$ cat config.mk
export PLATFORM = ihp-sg13g2
export DESIGN_NAME = iob_cache_read_channel_axi
export DESIGN_NICKNAME = d
export VERILOG_FILES = /design/src/rtl/iob_cache_axi_pkg.sv /design/src/rtl/iob_cache_read_channel_axi.sv
export SDC_FILE = /design/constraint.sdc
export NUM_CORES = 1
export LEC_CHECK = 0
export ABC_AREA = 1
export BUFFER_PORTS_ARGS = -buffer_cell sg13g2_buf_2
export CELL_PAD_IN_SITES_DETAIL_PLACEMENT = 1
export CELL_PAD_IN_SITES_GLOBAL_PLACEMENT = 1
export CORE_UTILIZATION = 17
export DETAILED_ROUTE_END_ITERATION = 8
export PLACE_DENSITY_LB_ADDON = 0.1
export SYNTH_ARGS = -nofsm -noshare
export SYNTH_HDL_FRONTEND = slang
export SYNTH_SLANG_ARGS = --single-unit
$ cat constraint.sdc
create_clock -name clk_i -period 1.09 [get_ports clk_i]
set_input_delay 0 -clock clk_i [delete_from_list [all_inputs] [get_ports clk_i]]
set_output_delay 0 -clock clk_i [all_outputs]
set_load 0.005 [all_outputs]
$ cat src/rtl/iob_cache_axi_pkg.sv
// Shared definitions for the cache AXI back-end channels (read and write).
package iob_cache_axi_pkg;

  // AXI burst type and response encodings used by both channels
  localparam logic [1:0] AXI_BURST_INCR = 2'b01;
  localparam logic [1:0] AXI_RESP_OKAY  = 2'b00;

  // Back-end channel controller states
  typedef enum logic [1:0] {
    IDLE    = 2'd0,
    ADDRESS = 2'd1,
    READ    = 2'd2,
    END     = 2'd3
  } axi_ch_state_t;

endpackage

$ cat src/rtl/iob_cache_read_channel_axi.sv
// Cache back-end AXI4 read channel: fetches one full cache line per replace
// request as a single INCR burst and streams each beat into the data memory.
// A burst containing any non-OKAY beat is re-requested in full.
module iob_cache_read_channel_axi
  import iob_cache_axi_pkg::*;
#(
  parameter int             FE_ADDR_W            = 32,
  parameter int             FE_DATA_W            = 32,
  parameter int             BE_ADDR_W            = 32,
  parameter int             BE_DATA_W            = 32,
  parameter int             WORD_OFFSET_W        = 2,
  parameter int             AXI_ID_W             = 1,
  parameter int             AXI_ID               = 0,
  parameter int             AXI_LEN_W            = 8,
  parameter logic [3:0]     CACHE_AXI_CACHE_MODE = 4'b0011,
  localparam int            BE_NBYTES            = BE_DATA_W / 8,
  localparam int            BE_NBYTES_W          = $clog2(BE_NBYTES),
  localparam int            LINE2BE_W            = WORD_OFFSET_W - $clog2(BE_DATA_W / FE_DATA_W),
  localparam int            IDX_W                = (LINE2BE_W > 0) ? LINE2BE_W : 1,
  localparam int            LADDR_W              = FE_ADDR_W - (BE_NBYTES_W + LINE2BE_W)
) (
  input  logic                 clk_i,
  input  logic                 reset_i,
  // cache controller side
  input  logic                 replace_valid_i,
  input  logic [LADDR_W-1:0]   replace_addr_i,
  output logic                 replace_o,
  output logic                 read_valid_o,
  output logic [IDX_W-1:0]     read_addr_o,
  output logic [BE_DATA_W-1:0] read_data_o,
  // AXI read address channel
  output logic [AXI_ID_W-1:0]  axi_arid_o,
  output logic [BE_ADDR_W-1:0] axi_araddr_o,
  output logic [AXI_LEN_W-1:0] axi_arlen_o,
  output logic [2:0]           axi_arsize_o,
  output logic [1:0]           axi_arburst_o,
  output logic [1:0]           axi_arlock_o,
  output logic [3:0]           axi_arcache_o,
  output logic [2:0]           axi_arprot_o,
  output logic [3:0]           axi_arqos_o,
  output logic                 axi_arvalid_o,
  input  logic                 axi_arready_i,
  // AXI read data channel
  input  logic [AXI_ID_W-1:0]  axi_rid_i,
  input  logic [BE_DATA_W-1:0] axi_rdata_i,
  input  logic [1:0]           axi_rresp_i,
  input  logic                 axi_rlast_i,
  input  logic                 axi_rvalid_i,
  output logic                 axi_rready_o
);

  // Byte offset of a line inside the back-end address space
  localparam int OFFS_W = BE_NBYTES_W + LINE2BE_W;

  axi_ch_state_t        state_q;
  logic [IDX_W-1:0]     word_cnt_q;
  logic [IDX_W-1:0]     word_cnt_d;
  logic                 err_q;
  logic                 err_d;
  logic                 arvalid_q;
  logic                 rready_q;
  logic                 replace_q;
  logic                 beat_bad;
  logic [FE_ADDR_W-1:0] line_byte_addr;

  // Read ID is not used to route beats: only one burst is ever outstanding
  logic unused_rid;
  assign unused_rid = &{1'b0, axi_rid_i};

  // Fixed AR attributes: one INCR burst of full-width beats per line
  assign axi_arid_o    = AXI_ID_W'(AXI_ID);
  assign axi_arlen_o   = AXI_LEN_W'((1 << LINE2BE_W) - 1);
  assign axi_arsize_o  = 3'(BE_NBYTES_W);
  assign axi_arburst_o = AXI_BURST_INCR;
  assign axi_arlock_o  = 2'b00;
  assign axi_arcache_o = CACHE_AXI_CACHE_MODE;
  assign axi_arprot_o  = 3'b000;
  assign axi_arqos_o   = 4'b0000;

  // Line-aligned byte address, taken straight from the held request address
  assign line_byte_addr = FE_ADDR_W'(replace_addr_i) << OFFS_W;
  assign axi_araddr_o   = BE_ADDR_W'(line_byte_addr);

  // Registered handshake controls
  assign axi_arvalid_o = arvalid_q;
  assign axi_rready_o  = rready_q;
  assign replace_o     = replace_q;

  // Beats are written into the line as they arrive, at the running index
  assign read_valid_o = (state_q == READ) & axi_rvalid_i;
  assign read_addr_o  = word_cnt_q;
  assign read_data_o  = axi_rdata_i;

  // Next beat index (a single-beat line always writes index 0) and sticky error
  assign beat_bad   = (axi_rresp_i != AXI_RESP_OKAY);
  assign err_d      = err_q | beat_bad;
  assign word_cnt_d = (LINE2BE_W == 0) ? '0 : word_cnt_q + IDX_W'(1);

  // Line-fill controller: AR issue, beat collection, retry on error, done pulse
  always_ff @(posedge clk_i or posedge reset_i) begin
    if (reset_i) begin
      state_q    <= IDLE;
      word_cnt_q <= '0;
      err_q      <= 1'b0;
      arvalid_q  <= 1'b0;
      rready_q   <= 1'b0;
      replace_q  <= 1'b0;
    end else begin
      case (state_q)
        IDLE: begin
          if (replace_valid_i) begin
            state_q    <= ADDRESS;
            word_cnt_q <= '0;
            err_q      <= 1'b0;
            arvalid_q  <= 1'b1;
            replace_q  <= 1'b1;
          end
        end
        ADDRESS: begin
          if (axi_arready_i) begin
            state_q   <= READ;
            arvalid_q <= 1'b0;
            rready_q  <= 1'b1;
          end
        end
        READ: begin
          if (axi_rvalid_i) begin
            word_cnt_q <= word_cnt_d;
            err_q      <= err_d;
            // rlast closes the burst regardless of how many beats were counted
            if (axi_rlast_i) begin
              rready_q <= 1'b0;
              if (err_d) begin
                // Refetch the whole line from the same address
                state_q    <= ADDRESS;
                word_cnt_q <= '0;
                err_q      <= 1'b0;
                arvalid_q  <= 1'b1;
              end else begin
                state_q <= END;
              end
            end
          end
        end
        END: begin
          state_q   <= IDLE;
          replace_q <= 1'b0;
        end
        default: begin
          state_q   <= IDLE;
          arvalid_q <= 1'b0;
          rready_q  <= 1'b0;
          replace_q <= 1'b0;
        end
      endcase
    end
  end

endmodule
==> results of run 1 <==
==> area by class of cell <==
type | count | area [sq um] | area share (%)
Multi-Input combinational cell | 41 | 390 | 31.7
Clock buffer | 3 | 43.5 | 3.53
Sequential cell | 8 | 392 | 31.8
Inverter | 10 | 63.5 | 5.15
Timing Repair Buffer | 13 | 118 | 9.57
Tie cell | 31 | 225 | 18.3
==> cells by family after synthesis <==
| family | after synthesis | synth area share [%] |
|---|---|---|
| compound gates | 7 | 4.77 |
| buf+inv | 101 | 47.6 |
| other cells | 2 | 0.955 |
| flops | 8 | 25.8 |
| simple gates | 34 | 20.9 |
==> stage by stage <==
step	hold slack, ns	instance area (sq um)	worst slack, ns	total power [uW]	cells
after floorplan	0.0535	1730	0.321	1030	181
after global placement	0.0000202	1190	0.193	1130	103
after detailed placement	0.0000202	1190	0.212	1120	103
after CTS	0.0000202	1230	0.199	1290	106
after global routing	0.0000356	1230	0.121	1380	106
final	0.00000419	1230	0.207	1280	106
==> worst min-delay path by stage <==
| stage | slack (ns) | endpoint | cells past startpoint |
|---|---|---|---|
| floorplan | 0.05 | axi_araddr_o[10] | 1 |
| global placement | 0.00002 | axi_araddr_o[21] | 0 |
| detailed placement | 0.00002 | axi_araddr_o[21] | 0 |
| CTS | 0.00002 | axi_araddr_o[21] | 0 |
| global route | 0.00004 | read_data_o[30] | 0 |
| finish | 0.000004 | axi_araddr_o[20] | 0 |
==> power by group <==
| part | internal, uW | switching [uW] | total [uW] |
|---|---|---|---|
| Sequential | 584 | 73.3 | 657 |
| Clock | 101 | 68.7 | 170 |
| Combinational | 196 | 254 | 450 |
| Total | 880 | 396 | 1280 |
==> layer usage <==
metal   track usage (%)  wire, microns  part of all wire (%)
Metal2             4.78           1290                    46
Metal3             3.87           1430                    51
Metal5                0              0                     0
Metal4            0.429             69                   2.5
==> worst max-delay path, cell delays in order, from the launching register on <==
cell      delay, ns
dfrbpq_1       0.26
nor2_2         0.09
nand2_2        0.05
nand2_2        0.09
nor2_1         0.18
inv_1          0.06
nand2_1        0.04
==> cells in the final DEF (no fill, tap or decap), drive strengths merged <==
cell type	Yosys	final
nand2	12	12
nor2b	3	3
nor2	10	10
nand3	4	4
a21oi	2	2
buf	91	16
and2	1	1
tielo	1	25
tiehi	1	6
nor3	3	3
dfrbpq	8	8
a21o	1	1
nand2b	1	1
inv	10	10
o21ai	4	4
==> flip-flops by register name (all words and copies together) (netlist names) <==
register and cells:
state_q 2, axi_rready_o 1, replace_o 1, read_addr_o 2, axi_arvalid_o 1, err_q 1
==> results.yml, run 1 <==
run_status:
  status: "completed"
finish:
  fillers: 677
  post-route-util_pct: 14.4
  syn2layout_area_growth_pct: -19.0
  layout-drive-gt1-share_pct: 30.2
  nets: 177
  n_antenna_cell: 0
placed_design:
  hpwl_mm: 2.42
  io_buffers: 13
  place.gp.congestion: 0.490
logic_synthesis:
  synthDominantCellAreaShare_pct: 43.4
  synthFlopType: "dfrbpq_1"
  synth_cells: 152
  synthTopCellsByArea: "buf_1 43%, dfrbpq_1 26%, nand2_1 3.8%"
  synth-seq-cells: 8
  yosysMostFrequentCell: "buf_1"
  synth_area_sq_mm: 0.00152
  synth_commonest_cells: "91 x buf_1, 8 x dfrbpq_1, 8 x nand2_1"
  synth_top_area_cell: "buf_1"
  synth.distinct_cells: 22
  yosysSeqAreaShare_pct: 25.8
  postSynthAreaPerCell_sq_um: 10.0
  yosysWarnings: 1
setup_path:
  path_max_fanout: 6
  end_kind: "flip-flop"
  r2r_slack_ns: 0.21
  rr_endpoint: "axi_arvalid_o$_DFFE_PP0P_"
  worstSetupPathType: "flip-flop to flip-flop"
  worst_r2r_startpoint: "state_q[0]$_DFFE_PP0P_"
  reg2reg_depth: 6
  worstSetupStartpoint: "state_q[0]$_DFFE_PP0P_"
  critPathLaunchType: "flip-flop"
  cp-endpoint: "axi_arvalid_o$_DFFE_PP0P_"
  required_ns: 1.14
  arrival_ns: 0.93
power:
  peakVddDrop_mv: 2.15
  power.density_mw_per_mm2: 1040
  p_leak_uw: 0.448
route:
  via_per_inst: 5.17
  drt_iter0_drc: 14
  drc: 0
  vias: 548
  routedWlPerCell_microns: 26.3
  wirelength_mm: 2.79
  drtPass1Iterations: 2
  ant_nets: 0
floorplan:
  start_util_pct: 17.8
  die_w_microns: 130
  nWellTaps: 0
  die_height_microns: 130
  core_area_sq_mm: 0.00853
  io_pins: 166
  row_count: 24
  die_area_sq_mm: 0.0168
clock_tree:
  path_clk_slew_ns: 0.04
  ctsHtreeMaxLevel: 1
  clock_path_buffers: 2
  cts_tree: "built"
  clk_latency_ns: 0.16
  cts_resized: 0
  root_buffer: "buf_4"
  cts_setup_buffers: 0
  cts.sinks: 8
  cts_buffers: 3
  postCtsHoldBufs: 0
global_route:
  grt_usage_pct: 2.23
  grt_max_degree: 9
  antenna_found_initial: 0
  gr-total-overflow: 0
  grt_pass1_vias: 625
  grt_pass1_wl_mm: 3.96
timing:
  fin_skew_ns: 0.00219
  post-route-min-period_ns: 0.883
  hold_violations: 0
  fin_setup_tns_ns: 0
  rsz0062_at_grt: "false"
  relSlewSlack_pct: 90.4
  fmax_mhz: 1130
  slew_viol_final: 0
  worstMarginPinSlew_ns: 0.240
  finalSetupViolCount: 0
  drv_fanout: 0
  post-route-period-util_pct: 81.0
job:
  max-cap-violations: 0
min_path:
  holdCritPathClass: "input port to primary output"
  min_from: "replace_addr_i[16]"
(Power assumes the default switching activity.)
==> run 2: changes to the inputs <==
--- a/config.mk
+++ b/config.mk
@@ -9,7 +9,7 @@
 export BUFFER_PORTS_ARGS = -buffer_cell sg13g2_buf_2
 export CELL_PAD_IN_SITES_DETAIL_PLACEMENT = 1
 export CELL_PAD_IN_SITES_GLOBAL_PLACEMENT = 1
-export CORE_UTILIZATION = 17
+export CORE_UTILIZATION = 15
 export DETAILED_ROUTE_END_ITERATION = 8
 export PLACE_DENSITY_LB_ADDON = 0.1
 export SYNTH_ARGS = -nofsm -noshare
==> constraint.sdc (replaced) <==
create_clock -name clk_i -period 0.8 [get_ports clk_i]
set_input_delay 0 -clock clk_i [delete_from_list [all_inputs] [get_ports clk_i]]
set_output_delay 0 -clock clk_i [all_outputs]
set_load 0.005 [all_outputs]
==> run 2 against run 1 <==
Final cell count up 9.4%. Non-clock buffer count up 10. Clock power up 41%. First-iteration DRC count up 14%. Highest routed layer unchanged. Design area up 6.9%.
==> results.yml, run 2 (synthesis results as in run 1) <==
global_route:
  grt_pass1_vias: 570
  grt_max_degree: 9
  grt_pass1_wl_mm: 4.05
  antenna_found_initial: 0
  grt_usage_pct: 2.12
  gr-total-overflow: 0
setup_path:
  r2r_slack_ns: 0.02
  required_ns: 0.84
  critPathLaunchType: "flip-flop"
  arrival_ns: 0.82
  worst_r2r_startpoint: "state_q[1]$_DFFE_PP0P_"
  reg2reg_depth: 7
  end_kind: "flip-flop"
  worstSetupPathType: "flip-flop to flip-flop"
  rr_endpoint: "read_addr_o[1]$_DFFE_PP0P_"
  path_max_fanout: 4
route:
  drtPass1Iterations: 4
  drt_iter0_drc: 16
  ant_nets: 0
  routedWlPerCell_microns: 26.2
  drc: 0
  wirelength_mm: 3.04
  vias: 541
  via_per_inst: 4.66
timing:
  fin_skew_ns: 0.00292
  slew_viol_final: 0
  fmax_mhz: 1280
  hold_violations: 0
  drv_fanout: 0
  rsz0062_at_grt: "true"
  relSlewSlack_pct: 89.6
  whs_ns: 0.00000381
  finalSetupViolCount: 0
  fin_setup_tns_ns: 0
  post-route-min-period_ns: 0.780
  worstMarginPinSlew_ns: 0.260
  post-route-period-util_pct: 97.5
finish:
  syn2layout_area_growth_pct: -13.4
  layout_common_cells: "25 x tielo, 14 x buf_2, 9 x buf_1"
  nets: 187
  layout-drive-gt1-share_pct: 31.9
  final_common_cell: "tielo"
  n_antenna_cell: 0
floorplan:
  die_height_microns: 136
  core_area_sq_mm: 0.00986
  die_w_microns: 136
  die_area_sq_mm: 0.0184
  start_util_pct: 15.4
  row_count: 26
  nWellTaps: 0
  io_pins: 166
min_path:
  min_from: "replace_addr_i[6]"
  min_to: "axi_araddr_o[10]"
  holdPathStages: 0
  holdCritPathClass: "input port to primary output"
power:
  power_switching_uw: 573
  p_leak_uw: 0.526
  p_comb_share_pct: 39.0
  clkPwrFrac_pct: 13.0
  cell_internal_pwr_uw: 1280
  swShare_pct: 31.0
  peakVddDrop_mv: 7.19
  power.density_mw_per_mm2: 1400
  power_frac_seq_pct: 48.1
placed_design:
  place.gp.congestion: 0.489
  io_buffers: 13
  hpwl_mm: 2.64
clock_tree:
  postCtsHoldBufs: 0
  clock_path_buffers: 2
  clk_latency_ns: 0.17
  cts_tree: "built"
  ctsHtreeMaxLevel: 1
  cts.sinks: 8
  path_clk_slew_ns: 0.04
  root_buffer: "buf_4"
  cts_buffers: 3
job:
  max-cap-violations: 0
run_status:
  status: "completed"
## run 2: changes by cell type in the layout (fill, tap and decap cells not counted)
cell | previous run | this run
buf_1 | 0 | 9
nand2_1 | 8 | 7
nand2_2 | 4 | 5
dfrbpq_2 | 0 | 2
buf_2 | 13 | 14
dfrbpq_1 | 8 | 6
nor2_1 | 6 | 5
nor2_2 | 4 | 5
## run 2: worst max-delay path by stage
stage | slack, ns | startpoint | end
after detailed placement | -0.008 | state_q[1]$_DFFE_PP0P_ | axi_arvalid_o$_DFFE_PP0P_
after global placement | -0.01 | state_q[1]$_DFFE_PP0P_ | axi_arvalid_o$_DFFE_PP0P_
after global routing | -0.06 | state_q[1]$_DFFE_PP0P_ | err_q$_DFFE_PP0P_
final | 0.02 | state_q[1]$_DFFE_PP0P_ | read_addr_o[1]$_DFFE_PP0P_
after CTS | 0.004 | state_q[1]$_DFFE_PP0P_ | read_addr_o[1]$_DFFE_PP0P_
after floorplan | 0.03 | state_q[1]$_DFFE_PP0P_ | read_addr_o[1]$_DFFE_PP0P_
## run 2: through the flow
stage	area (sq um)	utilization, %	power (uW)	worst slack [ns]	instances
after floorplan	1730	-	1410	0.0312	181
after global placement	1260	12.8	1610	-0.0105	113
after detailed placement	1260	12.8	1600	-0.00813	113
after CTS	1310	13.3	1870	0.00430	116
after global routing	1320	13.4	2000	-0.0603	116
final	1320	13.4	1850	0.0203	116
## run 2: area by class of cell
cell class,instances,area [sq um]
clock buffers,3,43.5
multi-input cells,41,397
flip-flops and latches,8,396
inverters,10,63.5
tie cells,31,225
fillers,788,8540
repair buffers,23,192
## run 2: power by group through the flow
| stage | sequential [uW] | clock [uW] | combinational (uW) |
|---|---|---|---|
| floorplan | 885 | 0 | 521 |
| global placement | 891 | 0 | 721 |
| detailed placement | 891 | 0 | 712 |
| CTS | 895 | 254 | 723 |
| global route | 907 | 273 | 815 |
| finish | 889 | 240 | 720 |
## run 2: routing by layer
layer	routed length [microns]	GRT usage, %	up-vias
Metal1	-	-	277
Metal2	1540	4.76	244
Metal3	1440	3.48	20
Metal4	53	0.409	0
Metal5	0	0	-
## run 2: what timing repair did
action	CTS	global route
endpoints found under the setup margin	6	8
gates resized for setup	3	2
setup buffers	0	0
gates cloned	0	0
## run 2: worst max-delay path, cell delays in order (launching register included)
cell and delay [ns]:
dfrbpq_2 0.22, inv_4 0.04, nor2_2 0.08, nand2_2 0.07, nand2_2 0.07, nor2b_2 0.05
and2_1 0.08, nor3_2 0.06
==> run 3: changes to the inputs <==
--- a/config.mk
+++ b/config.mk
@@ -7,11 +7,9 @@
 export LEC_CHECK = 0
 export ABC_AREA = 1
 export BUFFER_PORTS_ARGS = -buffer_cell sg13g2_buf_2
-export CELL_PAD_IN_SITES_DETAIL_PLACEMENT = 1
-export CELL_PAD_IN_SITES_GLOBAL_PLACEMENT = 1
-export CORE_UTILIZATION = 15
+export CORE_UTILIZATION = 27
 export DETAILED_ROUTE_END_ITERATION = 8
-export PLACE_DENSITY_LB_ADDON = 0.1
+export PLACE_DENSITY_LB_ADDON = 0.15
 export SYNTH_ARGS = -nofsm -noshare
 export SYNTH_HDL_FRONTEND = slang
 export SYNTH_SLANG_ARGS = --single-unit
==> run 3 against run 2 <==
Sequential share of layout area up 0.17 points. First-iteration DRC count up 19%. Global-route usage is 0.92 points higher. Clock power is 6% lower. Critical path depth is the same. Worst hold slack about the same. Clock skew shrank 0.00074 ns. Flip-flop and latch count unchanged. Power shrank 1.5%. Non-clock buffer count shrank 1. Register-to-register slack barely moved.
==> results.yml, run 3 (synthesis results as in run 1) <==
run_status:
  status: "completed"
clock_tree:
  clock_path_buffers: 2
  clk_latency_ns: 0.16
  root_buffer: "buf_4"
  ctsHtreeMaxLevel: 1
  path_clk_slew_ns: 0.04
  cts.sinks: 8
  cts_tree: "built"
  cts_buffers: 3
  postCtsHoldBufs: 0
placed_design:
  placed_area_sq_mm: 0.00123
  io_buffers: 13
  place.gp.congestion: 0.520
  hpwl_mm: 2.44
  placed_cells: 109
  dpl_worst_slack_ns: 0.00206
setup_path:
  crit_slowest_cell: "dfrbpq_2"
  path_depth: 7
  cpMostUsedCell: "nand2_2"
  path_max_fanout: 4
  rr_endpoint: "err_q$_DFFE_PP0P_"
  r2r_slack_ns: 0.03
  critPathLaunchType: "flip-flop"
  worstSetupStartpoint: "state_q[1]$_DFFE_PP0P_"
  arrival_ns: 0.79
  crit_family: "simple AND/OR/NAND/NOR gates"
  worstPathCellList: "inv_4, nor2_2, nand2_2, nand2_2, buf_2, nand2_2, o21ai_1"
  worstSetupPathType: "flip-flop to flip-flop"
  worst_r2r_startpoint: "state_q[1]$_DFFE_PP0P_"
  path_buf_inv: 2
  end_kind: "flip-flop"
  cpPeakStageDelay_ns: 0.22
  required_ns: 0.83
  reg2reg_depth: 7
global_route:
  grt_pass1_wl_mm: 3.93
  grt_pass1_vias: 604
  gr-total-overflow: 0
  grt_usage_pct: 3.03
  grt_max_degree: 9
  antenna_found_initial: 0
floorplan:
  start_util_pct: 28.5
  core_area_sq_mm: 0.00534
  die_w_microns: 110
  die_area_sq_mm: 0.0121
  row_count: 19
  nWellTaps: 0
  io_pins: 166
  die_height_microns: 110
power:
  power_switching_uw: 551
  power.density_mw_per_mm2: 1390
  peakVddDrop_mv: 1.71
  power_frac_seq_pct: 48.8
  p_total_uw: 1820
  p_leak_uw: 0.250
  cell_internal_pwr_uw: 1270
  swShare_pct: 30.2
  clkPwrFrac_pct: 12.3
  p_comb_share_pct: 38.9
route:
  via_per_inst: 4.85
  vias: 558
  routedWlPerCell_microns: 24.5
  drc: 0
  ant_nets: 0
  wirelength_mm: 2.81
  drtPass1Iterations: 4
  drt_iter0_drc: 19
timing:
  slew_viol_final: 0
  drv_fanout: 0
  hold_violations: 0
  post-route-period-util_pct: 95.7
  fmax_mhz: 1310
  finalSetupViolCount: 0
  fin_skew_ns: 0.00218
  rsz0062_at_grt: "true"
  relSlewSlack_pct: 91.0
  worstMarginPinSlew_ns: 0.225
  setup_ws_ns: 0.0348
  post-route-min-period_ns: 0.765
finish:
  finalInstanceArea_sq_mm: 0.00131
  post-route-util_pct: 24.5
  syn2layout_area_growth_pct: -13.8
  layout-drive-gt1-share_pct: 32.2
  final_common_cell: "tielo"
  final_cells: 115
  nets: 186
  n_antenna_cell: 0
  layout_common_cells: "25 x tielo, 14 x buf_2, 8 x buf_1"
min_path:
  holdCritPathClass: "input port to primary output"
  holdPathStages: 0
  min_to: "axi_araddr_o[25]"
  min_from: "replace_addr_i[21]"
job:
  max-cap-violations: 0
## run 3: changes by cell type in the layout (fill, tap and decap cells not counted), sizes merged
cell  before  now
buf       26   25
## run 3: layout make-up
class	count	area [sq um]
fillers	413	4030
flip-flops and latches	8	396
tie cells	31	225
clock buffers	3	43.5
repair buffers	22	185
inverters	10	63.5
multi-input cells	41	397
## run 3: worst max path at each step
stage / end / slack (ns)
after floorplan: read_addr_o[1]$_DFFE_PP0P_ / 0.03
after CTS: axi_arvalid_o$_DFFE_PP0P_ / 0.008
after detailed placement: err_q$_DFFE_PP0P_ / 0.002
after global routing: axi_arvalid_o$_DFFE_PP0P_ / -0.05
after global placement: axi_arvalid_o$_DFFE_PP0P_ / 0.002
final: err_q$_DFFE_PP0P_ / 0.03
## run 3: power by group through the flow
stage	Sequential (uW)	Combinational, uW	Clock, uW
2_1_floorplan	885	521	0
3_3_place_gp	884	676	0
3_5_place_dp	888	676	0
4_1_cts	887	679	232
5_1_grt	909	808	245
6_report	889	708	225
## run 3: timing repair
item	CTS	global route
setup buffers	0	3
pin swaps	0	2
gates cloned	0	0
resized for setup	1	4
endpoints found under the setup margin	4	7
hold endpoints to repair	0	0
## run 3: per-stage QoR
step | hold slack, ns | setup TNS [ns]
2_1_floorplan | 0.0535 | 0
3_3_place_gp | 0.0000202 | 0
3_5_place_dp | 0.0000202 | 0
4_1_cts | 0.0000202 | 0
5_1_grt | 0.0000382 | -0.254
6_report | 0.00000419 | 0
## run 3: per-layer routing
layer / up-vias / wire length [microns] / global-route usage, %
Metal4: 2 / 131 / 0.835
Metal1: 275 / - / -
Metal5: - / 3 / 0
Metal2: 245 / 1390 / 7.19
Metal3: 36 / 1280 / 4.56
